`src/rtl/pipelined_rca.sv`:
```
// Ripple-carry adder/subtractor split into STAGES registered chunks; valid/ready on both sides.
// Latency STAGES cycles, one result per cycle; empty stages always fill, so bubbles collapse.
module pipelined_rca #(
  parameter int N      = 32,
  parameter int STAGES = 4
) (
  input  logic         clk,
  input  logic         rst,
  input  logic         in_valid,
  output logic         in_ready,
  input  logic         Sub,
  input  logic         Cin,
  input  logic [N-1:0] operA,
  input  logic [N-1:0] operB,
  output logic         out_valid,
  input  logic         out_ready,
  output logic [N-1:0] resultOUT,
  output logic         Cout,
  output logic         Ovf
);

  localparam int W = N / STAGES;

  if ((STAGES < 1) || (STAGES > N) || ((N % STAGES) != 0)) begin : g_param_check
    $error("pipelined_rca: N must be a multiple of STAGES and 1 <= STAGES <= N");
  end

  logic [STAGES-1:0] v_q;
  logic [STAGES-1:0] c_q;
  logic [STAGES-1:0] c_d;
  logic [STAGES-1:0] carry_in;
  logic [STAGES-1:0] pred_v;
  logic [STAGES:0]   adv;
  logic [N-1:0]      a_q [STAGES];
  logic [N-1:0]      b_q [STAGES];
  logic [N-1:0]      r_q [STAGES];
  logic [N-1:0]      a_d [STAGES];
  logic [N-1:0]      b_d [STAGES];
  logic [N-1:0]      r_d [STAGES];
  logic              ovf_q;
  logic              ovf_d;
  logic              carry;
  logic              carry_msb;

  // Stage k sees the operands/partial result registered by stage k-1; stage 0 sees the ports.
  // Subtraction is folded in at the entry: invert B and force the carry-in to 1.
  always_comb begin
    a_d[0]      = operA;
    b_d[0]      = Sub ? ~operB : operB;
    r_d[0]      = '0;
    carry_in[0] = Sub | Cin;
    pred_v[0]   = in_valid;
    for (int k = 1; k < STAGES; k++) begin
      a_d[k]      = a_q[k-1];
      b_d[k]      = b_q[k-1];
      r_d[k]      = r_q[k-1];
      carry_in[k] = c_q[k-1];
      pred_v[k]   = v_q[k-1];
    end
    c_d       = '0;
    carry     = 1'b0;
    carry_msb = 1'b0;
    for (int k = 0; k < STAGES; k++) begin
      carry = carry_in[k];
      for (int i = 0; i < W; i++) begin
        carry_msb        = carry;
        r_d[k][k*W + i]  = a_d[k][k*W + i] ^ b_d[k][k*W + i] ^ carry;
        carry            = (a_d[k][k*W + i] & b_d[k][k*W + i]) |
                           (carry & (a_d[k][k*W + i] ^ b_d[k][k*W + i]));
      end
      c_d[k] = carry;
    end
    // After the last chunk, carry_msb is the carry into bit N-1 and carry the carry out of it.
    ovf_d = carry_msb ^ carry;
  end

  always_comb begin
    adv         = '0;
    adv[STAGES] = out_ready;
    for (int k = STAGES - 1; k >= 0; k--) begin
      adv[k] = !v_q[k] || adv[k+1];
    end
  end

  always_ff @(posedge clk or posedge rst) begin
    if (rst) begin
      v_q   <= '0;
      c_q   <= '0;
      ovf_q <= 1'b0;
      for (int k = 0; k < STAGES; k++) begin
        a_q[k] <= '0;
        b_q[k] <= '0;
        r_q[k] <= '0;
      end
    end else begin
      for (int k = 0; k < STAGES; k++) begin
        if (adv[k]) begin
          v_q[k] <= pred_v[k];
          // Data only moves with a valid token so idle inputs never disturb held state.
          if (pred_v[k]) begin
            a_q[k] <= a_d[k];
            b_q[k] <= b_d[k];
            r_q[k] <= r_d[k];
            c_q[k] <= c_d[k];
          end
        end
      end
      if (adv[STAGES-1] && pred_v[STAGES-1]) begin
        ovf_q <= ovf_d;
      end
    end
  end

  assign in_ready  = adv[0];
  assign out_valid = v_q[STAGES-1];
  assign resultOUT = r_q[STAGES-1];
  assign Cout      = c_q[STAGES-1];
  assign Ovf       = ovf_q;

endmodule

```
`config.mk`:
```
export PLATFORM = asap7
export DESIGN_NAME = pipelined_rca
export DESIGN_NICKNAME = d
export VERILOG_FILES = /design/src/rtl/pipelined_rca.sv
export SDC_FILE = /design/constraint.sdc
export NUM_CORES = 1
export LEC_CHECK = 0
export BUFFER_PORTS_ARGS = -buffer_cell BUFx4_ASAP7_75t_R
export CORE_MARGIN = 2.5
export CORE_UTILIZATION = 55
export CORNER = TC
export DETAILED_ROUTE_END_ITERATION = 8
export GPL_TIMING_DRIVEN = 0
export HOLD_SLACK_MARGIN = 12.0
export PLACE_DENSITY = 0.86
export SLEW_MARGIN = 10
export SYNTH_ARGS = -nofsm -noshare
export SYNTH_HDL_FRONTEND = slang
export SYNTH_SLANG_ARGS = --single-unit
```
`constraint.sdc`:
```
# times in ps, capacitances in fF
create_clock -name clk -period 1090 [get_ports clk]
set_input_delay 163.5 -clock clk [delete_from_list [all_inputs] [get_ports clk]]
set_output_delay 163.5 -clock clk [all_outputs]
set_load 2 [all_outputs]
```
After elaboration in Yosys (flattened, before gate mapping)

Index checks and enable logic that the tools add are counted.

Register bits: 281
Bits in latches: 0
Bits in writable memories: 0
Bits in read-only memories: 0
Bits of input ports: 70
Output and inout bits: 36
Word-level logic and storage cells: 196
Memories kept: 0

Add/sub/neg operators: 0
Multipliers: 0
Divide/modulo/power cells: 0
$lt $le $gt $ge: 0
Eq/ne operators: 0
Shifts and indexed selects: 0
Mux-type cells: 1
Bitwise operators: 163
Reduce and logical (&&, ||, !) cells: 13

Operators by type and width:

| cell                | count |
|---|---|
| XOR 1 bit           | 65 |
| bitwise AND 1 bit   | 64 |
| OR 1 bit            | 33 |
| 2-to-1 mux 32 bit   | 1 |
| NOT 32 bit          | 1 |
| AND reduction 2 bit | 4 |
| logical NOT 1 bit   | 4 |
| logical OR 1 bit    | 4 |
| logical AND 1 bit   | 1 |

Depth between registers and ports, before layout

Gate-level depths: netlist of run 1.

Depth after elaboration: 19
Depth in mapped cells: 19
Gate-level depth less buffers: 19

Least setup slack after synthesis of run 1

OpenSTA, ideal clock, no wires.

Kind: input to register
Start point: input Sub
End point: register r_q (netlist bit r_d[71])
Library setup time: 18.9 ps
Data arrival time: 613.5 ps
Data required time: 1071.1 ps
Setup slack: 457.7 ps
Stages on the path: 18
Buffers on the path: 2
Cells stage by stage: BUFx2 > BUFx2 > XOR2x2 > FAx1 > INVx1 > FAx1 > INVx1 > FAx1 > INVx1 > FAx1 > INVx1 > FAx1 > INVx1 > FAx1 > INVx1 > FAx1 > FAx1 > OA21x2

RTL lines:

| item                           | line | RTL |
|---|---|---|
| start: declaration             | 11   | `input logic Sub,` |
| end signal: indexed assignment | 103  | `r_q[k] <= r_d[k];` |
| end: declaration               | 36   | `logic [N-1:0] r_q [STAGES];` |

==> results of run 1 <==
-- registers in the layout, summed over array words and instances (netlist names) --
name	flops
r_d	48
b_d	48
c_q	4
v_q	4
Ovf	1
resultOUT	32
a_d	48
-- layout by cell type (no fill, tap or decap) --
cell type and n:
INVx1 134, BUFx2 51, BUFx8 1, INVx5 1, BUFx3 3, BUFx4 105, AOI21x1 138, NAND2x1 3
TIEHIx1 185, XOR2x2 16, AND3x1 64, BUFx24 3, OR2x2 2, OA21x2 117, BUFx12f 1, OR3x1 1
OR5x1 1, INVx4 2, NOR2x1 3, OAI21x1 1, AO21x1 42, BUFx10 20, INVx6 3, DFFASRHQNx1 185
XNOR2x2 17, CKINVDCx5p33 2, OR4x1 1, FAx1 32, NAND2x2 1, INVx3 2, BUFx6f 8, NOR3x1 1
-- worst paths after layout --
check / startpoint / depth (start not counted) / slack [ps] / to
setup / recovery: Sub / 18 / 523 / r_d[71]
hold / removal: r_d[9] / 1 / 52 / resultOUT[9]
setup reg to reg: c_q[2] / 19 / 589 / Ovf
hold reg to reg: r_d[9] / 1 / 52 / resultOUT[9]
max in group asynchronous: rst / 4 / 834 / b_d[29]
min in group asynchronous: rst / 2 / 103 / resultOUT[14]
-- per-layer routing --
| layer | track usage [%] | share of wire [%] | wire length, um | vias up |
|---|---|---|---|---|
| M7 | 0 | 0 | 0 | - |
| M6 | 0 | 0 | 0 | 0 |
| M5 | 2.20 | 4.0 | 99 | 0 |
| M4 | 3.13 | 14 | 345 | 54 |
| M3 | 14.0 | 48 | 1190 | 584 |
| M2 | 16.6 | 34 | 844 | 4639 |
| M1 | - | - | - | 3022 |
-- kinds of logic after synthesis --
logic type | share of synthesized area, %
AO/OA/AOI/OAI | 24.1
AND/OR/NAND/NOR | 5.24
XOR/XNOR | 4.01
other | 0.0331
buffers and inverters | 8.52
flip-flops | 53.1
adder cells (fa/ha/maj) | 4.95
-- per-stage QoR --
| stage | cells | hold slack, ps | total power [mW] |
|---|---|---|---|
| after global placement | 1223 | 56.8 | 0.585 |
| after detailed placement | 1226 | 57.7 | 0.590 |
| after CTS | 1258 | 52.7 | 0.751 |
| final | 1258 | 52.1 | 0.748 |
| after floorplan | 1007 | 55.2 | 0.524 |
| after global routing | 1258 | 53.6 | 0.773 |
-- Yosys cell counts, types with 2 or more instances --
cell type,n,share of area [%]
BUFx3,3,0.20
OA21x2,117,9.0
XNOR2x2,17,2.1
NOR2x1,3,0.20
XOR2x2,16,1.9
DFFASRHQNx1,185,53
NAND2x1,3,0.20
INVx1,135,4.5
BUFx6f,8,0.88
FAx1,32,4.9
AND3x1,64,4.2
AO21x1,42,2.8
OR2x2,2,0.13
AOI21x1,138,12
BUFx2,50,2.8
-- power by group --
| part | switching, mW | internal (mW) | total, mW |
|---|---|---|---|
| logic | 0.130 | 0.126 | 0.256 |
| clock network | 0.0762 | 0.0883 | 0.164 |
| registers | 0.0448 | 0.283 | 0.328 |
-- final cells by class --
class                      count  area [um^2]
buffer                        62         5.34
sequential                   185         70.1
timing repair buffer         107         11.9
fill                        1061         72.5
inverter                     135         5.95
clock buffer                  23         4.43
tie                          185         8.09
multi-input combinational    440         50.6
clock inverter                 9         1.33
tap                          112         3.27
-- worst max-delay path, stage by stage --
cell and delay [ps]:
BUFx2 24, BUFx2 39, XOR2x2 37, FAx1 21, INVx1 17, FAx1 22, INVx1 17, FAx1 22
INVx1 19, FAx1 25, INVx1 19, FAx1 25, INVx1 19, FAx1 25, INVx1 19, FAx1 37
FAx1 47, OA21x2 28
==> results by group, run 1 <==
STA
  • Clock Skew: 6.12 ps
  • Fin crit period: 567 ps
  • Setup violators final: 0
  • Final WS setup: between 500 and 600 ps
  • Period utilization: 52.0%
  • RSZ-0062 raised after global routing: no
  • TNS Setup: 0 ps
  • Actual slew at the worst max-slew pin: 109 ps
  • Relative slew slack: between 60% and 70%
  • Fmax: 1760 MHz
  • Fin. max-slew vios: 0
  • Hold Vio Cnt, Final: 0

CTS
  • H-Tree Depth: 4
  • Clock latency on the worst-skew pair: 86 ps
  • Clk slew on worst S/H paths: 16 ps
  • Setup Fix Bufs, Post-CTS: 0
  • Clock Sinks: 185
  • Root Driver: BUFx4
  • CTS Buf Count: 17
  • Hold Buf Count CTS: 0
  • Clk buf depth: 2
  • Post_cts resized: 0
  • CTS tree: done

Drt
  • Vias/cell: 6.60
  • Remaining antenna violation count: 0
  • WL per Instance: 1.97 um
  • Drt pass-1 iters: 4
  • Routed via count: 8,299
  • Post-route DRC: 0
  • DRT iter0 DRCs: 294
  • Post-Route WL: between 2000 and 2500 um

Setup path
  • CP Launch Type: input port
  • Crit path DAT: ~630 ps
  • Crit. End Element: flip-flop
  • Critical Path RT: 1152 ps
  • Crit Path Max Fanout: 10
  • Setup CP Type: input port to flip-flop

Logic synthesis
  • Synth cell types: 23
  • Sequential area share after synthesis: 53.1%
  • Avg Synthesized Cell Area: 0.160 um^2
  • Mapped Area: around 130 um^2
  • Synth Warn #: 1
  • #FFs+latches synth: 185
  • Syn Inst Count: 823
  • Synth Flop Type: DFFASRHQNx1
  • Synth async-reset ratio: 100%

Min path
  • HP Class: flip-flop to flip-flop

Cells and area
  • Proportion of layout cells with a drive suffix above 1: a little under a third
  • Nets: between 1,000 and 1,500
  • Post-Route Utilization: between 60% and 70%
  • Inserted Diodes: 0
  • Area growth syn-to-layout: 22.0%
  • Post-route design area: about 160 um^2

Global routing
  • Vias in the first global route: approximately 7,600
  • Global Route Usage Sum: under 10%
  • Largest net degree at the start of global routing: 57
  • Global route total overflow: 0
  • First-pass GRT wire length: 3970 um

Floorplan
  • DIE AREA: 420 um^2
  • Core ar.: 234 um^2
  • Io pins: 106
  • Die height: 20.5 um
  • Initial Utilization: 56.5%
  • # rows: 56
  • Die Width: 20.5 um

Placed design
  • Port-buffer cells: 104
  • Post-place setup slack: 438 ps
  • DP HPWL: between 2000 and 2500 um
  • Final GP Congestion: 0.576
  • Placed inst area: 155 um^2

Status
  • Outcome: finished, final reports clean

Job
  • Max Cap Viol: 0

Pwr
  • PD cells: 4650 nW/um^2
  • Static Leak: 109 nW
  • VDD IR-drop max: ~2.0 mV
Power figures use the tool's default switching activity.
==> run 2, diff against run 1 <==
clock period = 540 ps   (was 1090 ps; I/O delays follow)
==> run 2 against run 1 <==
Clock power grew 100%. Clock skew grew 2.3 ps. Sequential share of layout area is 0.12 points higher. Total power is 100% higher. Critical endpoint is now Ovf. Sequential power grew 100%. Critical path depth up 1. Worst hold slack worse by 31 ps. Combinational power rose by 100%. Critical path type is now flip-flop to flip-flop.
==> results by group, run 2 (synthesized netlist as in run 1, its figures left out) <==
Drt
  • Post-route DRC: 0 (unchanged)
  • Routed length on M3: 1200 um (+0.67%)
  • DRT iter0 DRCs: 207 (-30%)
  • M4 routed WL: 328 um (-4.9%)
  • Remaining antenna violation count: 0 (unchanged)
  • WL per Instance: 1.96 um (-0.44%)
  • Top Metal Used: M5
  • Routed via count: 8,311 (+0.14%)
  • Vias/cell: 6.60 (about the same)
  • Wl on M2: 850 um (+0.71%)
  • Drt pass-1 iters: 4 (unchanged)
  • Post-Route WL: 2470 um (-0.36%)

CTS
  • CTS Buf Count: 17 (unchanged)
  • Setup Fix Bufs, Post-CTS: 0 (unchanged)
  • Post_cts resized: 0 (unchanged)
  • Hold Buf Count CTS: 2 (+2)
  • Clock latency on the worst-skew pair: 88 ps (+2 ps)
  • CTS tree: done
  • Clock Sinks: 185 (unchanged)
  • Clk slew on worst S/H paths: 18 ps (about the same)
  • H-Tree Depth: 4 (unchanged)
  • Clk buf depth: 2 (unchanged)
  • Root Driver: BUFx4

Pwr
  • Power Total: 1.51 mW (+100%)
  • Gate power share: 34.1% (about the same)
  • Static Leak: 109 nW (-0.43%)
  • PD cells: 9400 nW/um^2 (+100%)
  • Flop pwr share: 43.8% (about the same)
  • Clk pwr share: 22.1% (about the same)
  • Sw Pwr: 506 uW (+100%)
  • Pint: 1.00 mW (+100%)
  • VDD IR-drop max: 3.78 mV (+94%)
  • Sw frac: 33.5% (about the same)

STA
  • Final WS setup: 37.7 ps (-485 ps)
  • Fmax: 1990 MHz
  • TNS Setup: 0 ps (unchanged)
  • Clock Skew: 8.39 ps (+2.27 ps)
  • RSZ-0062 raised after global routing: no
  • Setup violators final: 0 (unchanged)
  • Hold Vio Cnt, Final: 0 (unchanged)
  • Actual slew at the worst max-slew pin: 120 ps (+11.2 ps)
  • Period utilization: between 90 and 100%
  • Relative slew slack: 62.4% (-3.5 points)
  • Fin. max-slew vios: 0 (unchanged)
  • Fin crit period: 502 ps

Setup path
  • Crit path DAT: 582 ps (-47 ps)
  • Crit. End Element: flip-flop
  • Setup CP Type: flip-flop to flip-flop
  • Crit Path Max Fanout: 2 (-8)
  • CP Launch Type: flip-flop
  • Critical Path RT: 620 ps (-532 ps)

Global routing
  • Global route total overflow: 0 (unchanged)
  • Vias in the first global route: 7,569 (-0.56%)
  • First-pass GRT wire length: 3970 um (about the same)
  • Largest net degree at the start of global routing: 76 (+33%)
  • Global Route Usage Sum: 7.32% (+0.015 points)

Status
  • Outcome: finished, final reports clean

Cells and area
  • Most frequent cells in the layout: 185 x DFFASRHQNx1, 185 x TIEHIx1, 138 x AOI21x1, 134 x INVx1, 117 x OA21x2
  • # fillers: 1,091 (+2.8%)
  • Nets: 1,236 (+0.081%)
  • Post-Route Utilization: 68.8% (-0.19 points)
  • Post-route design area: 161 um^2 (-0.28%)
  • Inserted Diodes: 0 (unchanged)
  • Area growth syn-to-layout: 21.7%
  • Proportion of layout cells with a drive suffix above 1: 31.0% (+0.060 points)

Placed design
  • Final GP Congestion: 0.576 (about the same)
  • DP HPWL: 1980 um (-1.8%)
  • Placed inst area: 155 um^2 (-0.25%)
  • Port-buffer cells: 104 (unchanged)
  • Post-place setup slack: -15.2 ps (-453 ps)

Job
  • Max Cap Viol: 0 (unchanged)

Min path
  • HP Class: input port to flip-flop

Floorplan
  • Die height: 20.5 um (unchanged)
  • DIE AREA: 420 um^2 (unchanged)
  • Die Width: 20.5 um (unchanged)
  • # rows: 56 (unchanged)
  • Io pins: 106 (unchanged)
  • Core ar.: 234 um^2 (unchanged)
  • Initial Utilization: 56.5% (unchanged)
[run 2: power by group through the flow]
stage	Combinational, mW	Sequential (mW)	Clock [mW]
2_1_floorplan	0.398	0.657	0
3_3_place_gp	0.507	0.671	0
3_5_place_dp	0.517	0.672	0
4_1_cts	0.519	0.662	0.334
5_1_grt	0.545	0.669	0.345
6_report	0.515	0.661	0.334
[run 2: worst paths after layout]
check,start,endpoint,slack (ps),depth (start not counted)
worst min register to register,r_d[12],resultOUT[12],52,1
worst min-delay path,operA[21],a_d[85],21,2
min in group asynchronous,rst,a_d[93],23,3
max in group asynchronous,rst,r_d[1],361,5
worst max register to register,a_d[24],Ovf,38,19
worst max-delay path,a_d[24],Ovf,38,19
[run 2: final cells by class]
class                   count  area (um^2)  share of cell area (%)
clock inverters            10         1.17                   0.726
inverters                 135         5.98                    3.72
well taps                 112         3.27                    2.03
tie cells                 185         8.09                    5.04
repair buffers            108         11.6                    7.25
clock buffers              22         4.39                    2.73
multi-input cells         440         50.6                    31.5
plain buffers              62         5.35                    3.33
flip-flops and latches    185         70.1                    43.7
[run 2: critical path, cell delays in order, from the launching register on]
cell,delay (ps)
DFFASRHQNx1,62
INVx1,18
FAx1,27
INVx1,17
FAx1,22
INVx1,18
FAx1,24
INVx1,17
FAx1,23
INVx1,18
FAx1,23
INVx1,17
FAx1,22
INVx1,17
FAx1,32
INVx1,20
FAx1,37
XOR2x2,34
OR3x1,29
OA21x2,18
[run 2: layer usage]
metal / vias to the layer above / global-route usage (%)
M7: - / 0
M6: 0 / 0
M5: 0 / 2.16
M4: 65 / 3.13
M3: 562 / 14.3
M2: 4654 / 16.4
M1: 3030 / -
[run 2: metrics by stage]
step,instances,hold slack (ps)
after floorplan,1007,55.2
after global placement,1223,57.0
after detailed placement,1225,57.5
after CTS,1259,22.0
after global routing,1259,15.6
final,1259,21.1
==> run 3, diff against run 2 <==
GPL_ROUTABILITY_DRIVEN = 0   (was not set)
MAX_ROUTING_LAYER = M5   (was not set)
==> run 3 against run 2 <==
Register-to-register slack improved by 3 ps. Sequential share of layout area stayed put. Combinational power is essentially flat. Largest power group unchanged.
==> results by group, run 3 (synthesized netlist as in run 1, its figures left out) <==
CTS
  • H-Tree Depth: 4 (unchanged)
  • Post_cts resized: 0 (unchanged)
  • Hold Buf Count CTS: 2 (unchanged)
  • Root Driver: BUFx4
  • Clock latency on the worst-skew pair: 91 ps (+3 ps)
  • Clk slew on worst S/H paths: 18 ps (about the same)
  • Setup Fix Bufs, Post-CTS: 0 (unchanged)
  • CTS tree: done
  • Clk buf depth: 2 (unchanged)
  • CTS Buf Count: 17 (unchanged)
  • Clock Sinks: 185 (unchanged)

Setup path
  • Worst path slowest cell: DFFASRHQNx1
  • Crit Path Max Fanout: 2 (unchanged)
  • Setup CP Type: flip-flop to flip-flop
  • Worst r2r src: a_d[24]
  • Critical Path RT: 621 ps (+2 ps)
  • Crit. End Element: flip-flop
  • Reg2reg path depth: 19 (unchanged)
  • R2R setup slack: 40 ps (+3 ps)
  • FF-to-FF End: Ovf
  • CP Launch Type: flip-flop
  • Crit-path max cell delay: 62 ps (about the same)
  • Crit path DAT: 581 ps (about the same)
  • CP cell instances: INVx1 -> FAx1 -> INVx1 -> FAx1 -> INVx1 -> FAx1 -> INVx1 -> FAx1 -> INVx1 -> FAx1 -> INVx1 -> FAx1 -> INVx1 -> FAx1 -> INVx1 -> FAx1 -> XOR2x2 -> OR3x1 -> OA21x2

Drt
  • Post-route DRC: 0 (unchanged)
  • M4 routed WL: 322 um (-1.8%)
  • Remaining antenna violation count: 0 (unchanged)
  • Drt pass-1 iters: 4 (unchanged)
  • WL per Instance: 1.96 um (unchanged)
  • Routed via count: 8,261 (-0.60%)
  • Vias/cell: 6.56 (-0.60%)
  • DRT iter0 DRCs: 247 (+19%)
  • Routed length on M3: 1200 um (-0.42%)
  • Post-Route WL: 2470 um (unchanged)
  • Wl on M2: 855 um (+0.59%)

Global routing
  • Global route total overflow: 0 (unchanged)
  • Vias in the first global route: 7,600 (+0.41%)
  • Largest net degree at the start of global routing: 76 (unchanged)
  • First-pass GRT wire length: 3960 um (-0.20%)
  • Global Route Usage Sum: 9.54% (+2.2 points)

Floorplan
  • Die height: 20.5 um (unchanged)
  • Die Width: 20.5 um (unchanged)
  • # rows: 56 (unchanged)
  • Initial Utilization: 56.5% (unchanged)
  • Io pins: 106 (unchanged)
  • Core ar.: 234 um^2 (unchanged)
  • DIE AREA: 420 um^2 (unchanged)

Placed design
  • DP HPWL: 1980 um (unchanged)
  • Placed inst area: 155 um^2 (unchanged)
  • Post-place setup slack: -15.3 ps (-0.107 ps)
  • DP Cell Count: 1,225 (unchanged)
  • Port-buffer cells: 104 (unchanged)

STA
  • Final WS setup: 40.3 ps (+2.57 ps)
  • Fmax: 2000 MHz (+0.51%)
  • Relative slew slack: 58.9% (-3.5 points)
  • Fin. max-slew vios: 0 (unchanged)
  • Setup violators final: 0 (unchanged)
  • Hold WS: 23.4 ps (+2.34 ps)
  • Hold Vio Cnt, Final: 0 (unchanged)
  • Actual slew at the worst max-slew pin: 132 ps (+11.3 ps)
  • RSZ-0062 raised after global routing: no
  • Clock Skew: 11.9 ps (+3.51 ps)
  • Fin crit period: 500 ps (-2.57 ps)
  • Period utilization: 92.5% (-0.48 points)
  • TNS Setup: 0 ps (unchanged)

Cells and area
  • # fillers: 1,091 (unchanged)
  • Post-route design area: 161 um^2 (unchanged)
  • Inserted Diodes: 0 (unchanged)
  • Proportion of layout cells with a drive suffix above 1: 31.0% (unchanged)
  • Nets: 1,236 (unchanged)
  • Most frequent cells in the layout: 185 x DFFASRHQNx1, 185 x TIEHIx1, 138 x AOI21x1, 134 x INVx1, 117 x OA21x2
  • Area growth syn-to-layout: 21.7% (unchanged)
  • Non-Filler Instances: 1,259 (unchanged)

Status
  • Outcome: finished, final reports clean

Pwr
  • Static Leak: 109 nW (unchanged)
  • VDD IR-drop max: 3.79 mV (about the same)
  • PD cells: 9400 nW/um^2 (about the same)

Min path
  • Origin of the worst min-delay path: operA[27]
  • Worst Hold Depth: 2 (unchanged)
  • Worst hold endpoint: a_d[91]
  • HP Class: input port to flip-flop

Job
  • Max Cap Viol: 0 (unchanged)
==> run 3: critical path: cells and delay by family (launching register included) <==
kind	cells	cell delay, ps
adders and majority gates	8	208
buffers and inverters	8	141
DFF	1	62
xor gates and xnor gates	1	34
and+or+nand+nor	1	29
AOI/OAI and AO/OA	1	18
==> run 3: worst max path at each step <==
stage          startpoint      end  slack, ps  cells past startpoint
3_5_place_dp          Sub  r_d[71]        -15                     18
6_report          a_d[24]      Ovf         40                     19
4_1_cts           a_d[24]      Ovf         33                     19
3_3_place_gp          Sub  r_d[71]        -12                     18
5_1_grt           a_d[24]      Ovf         12                     19
2_1_floorplan         Sub  r_d[71]          1                     18
==> run 3: metal layers <==
metal | track usage [%] | vias up | part of all wire, %
M1 | - | 3030 | -
M2 | 16.2 | 4627 | 35
M3 | 14.3 | 543 | 48
M4 | 3.17 | 61 | 13
M5 | 2.35 | 0 | 4.0
M6 | - | 0 | 0
M7 | - | - | 0
==> run 3: per-stage QoR <==
step                      power, mW  utilization [%]
after floorplan                1.06                -
after global placement         1.18             65.9
after detailed placement       1.19             66.3
after CTS                      1.52             68.8
after global routing           1.56             68.8
final                          1.51             68.8
==> run 3: where the power goes <==
group	switching, mW	internal [mW]
clock network	0.155	0.178
registers	0.0896	0.571
logic	0.261	0.254
==> run 3: area by class of cell <==
class | instances | area, um^2 | share of cell area, %
timing repair buffer | 108 | 11.6 | 7.25
buffer | 62 | 5.35 | 3.33
multi-input combinational | 440 | 50.6 | 31.5
tap | 112 | 3.27 | 2.03
tie | 185 | 8.09 | 5.04
inverter | 135 | 5.98 | 3.72
clock buffer | 22 | 4.39 | 2.73
clock inverter | 10 | 1.17 | 0.726
sequential | 185 | 70.1 | 43.7
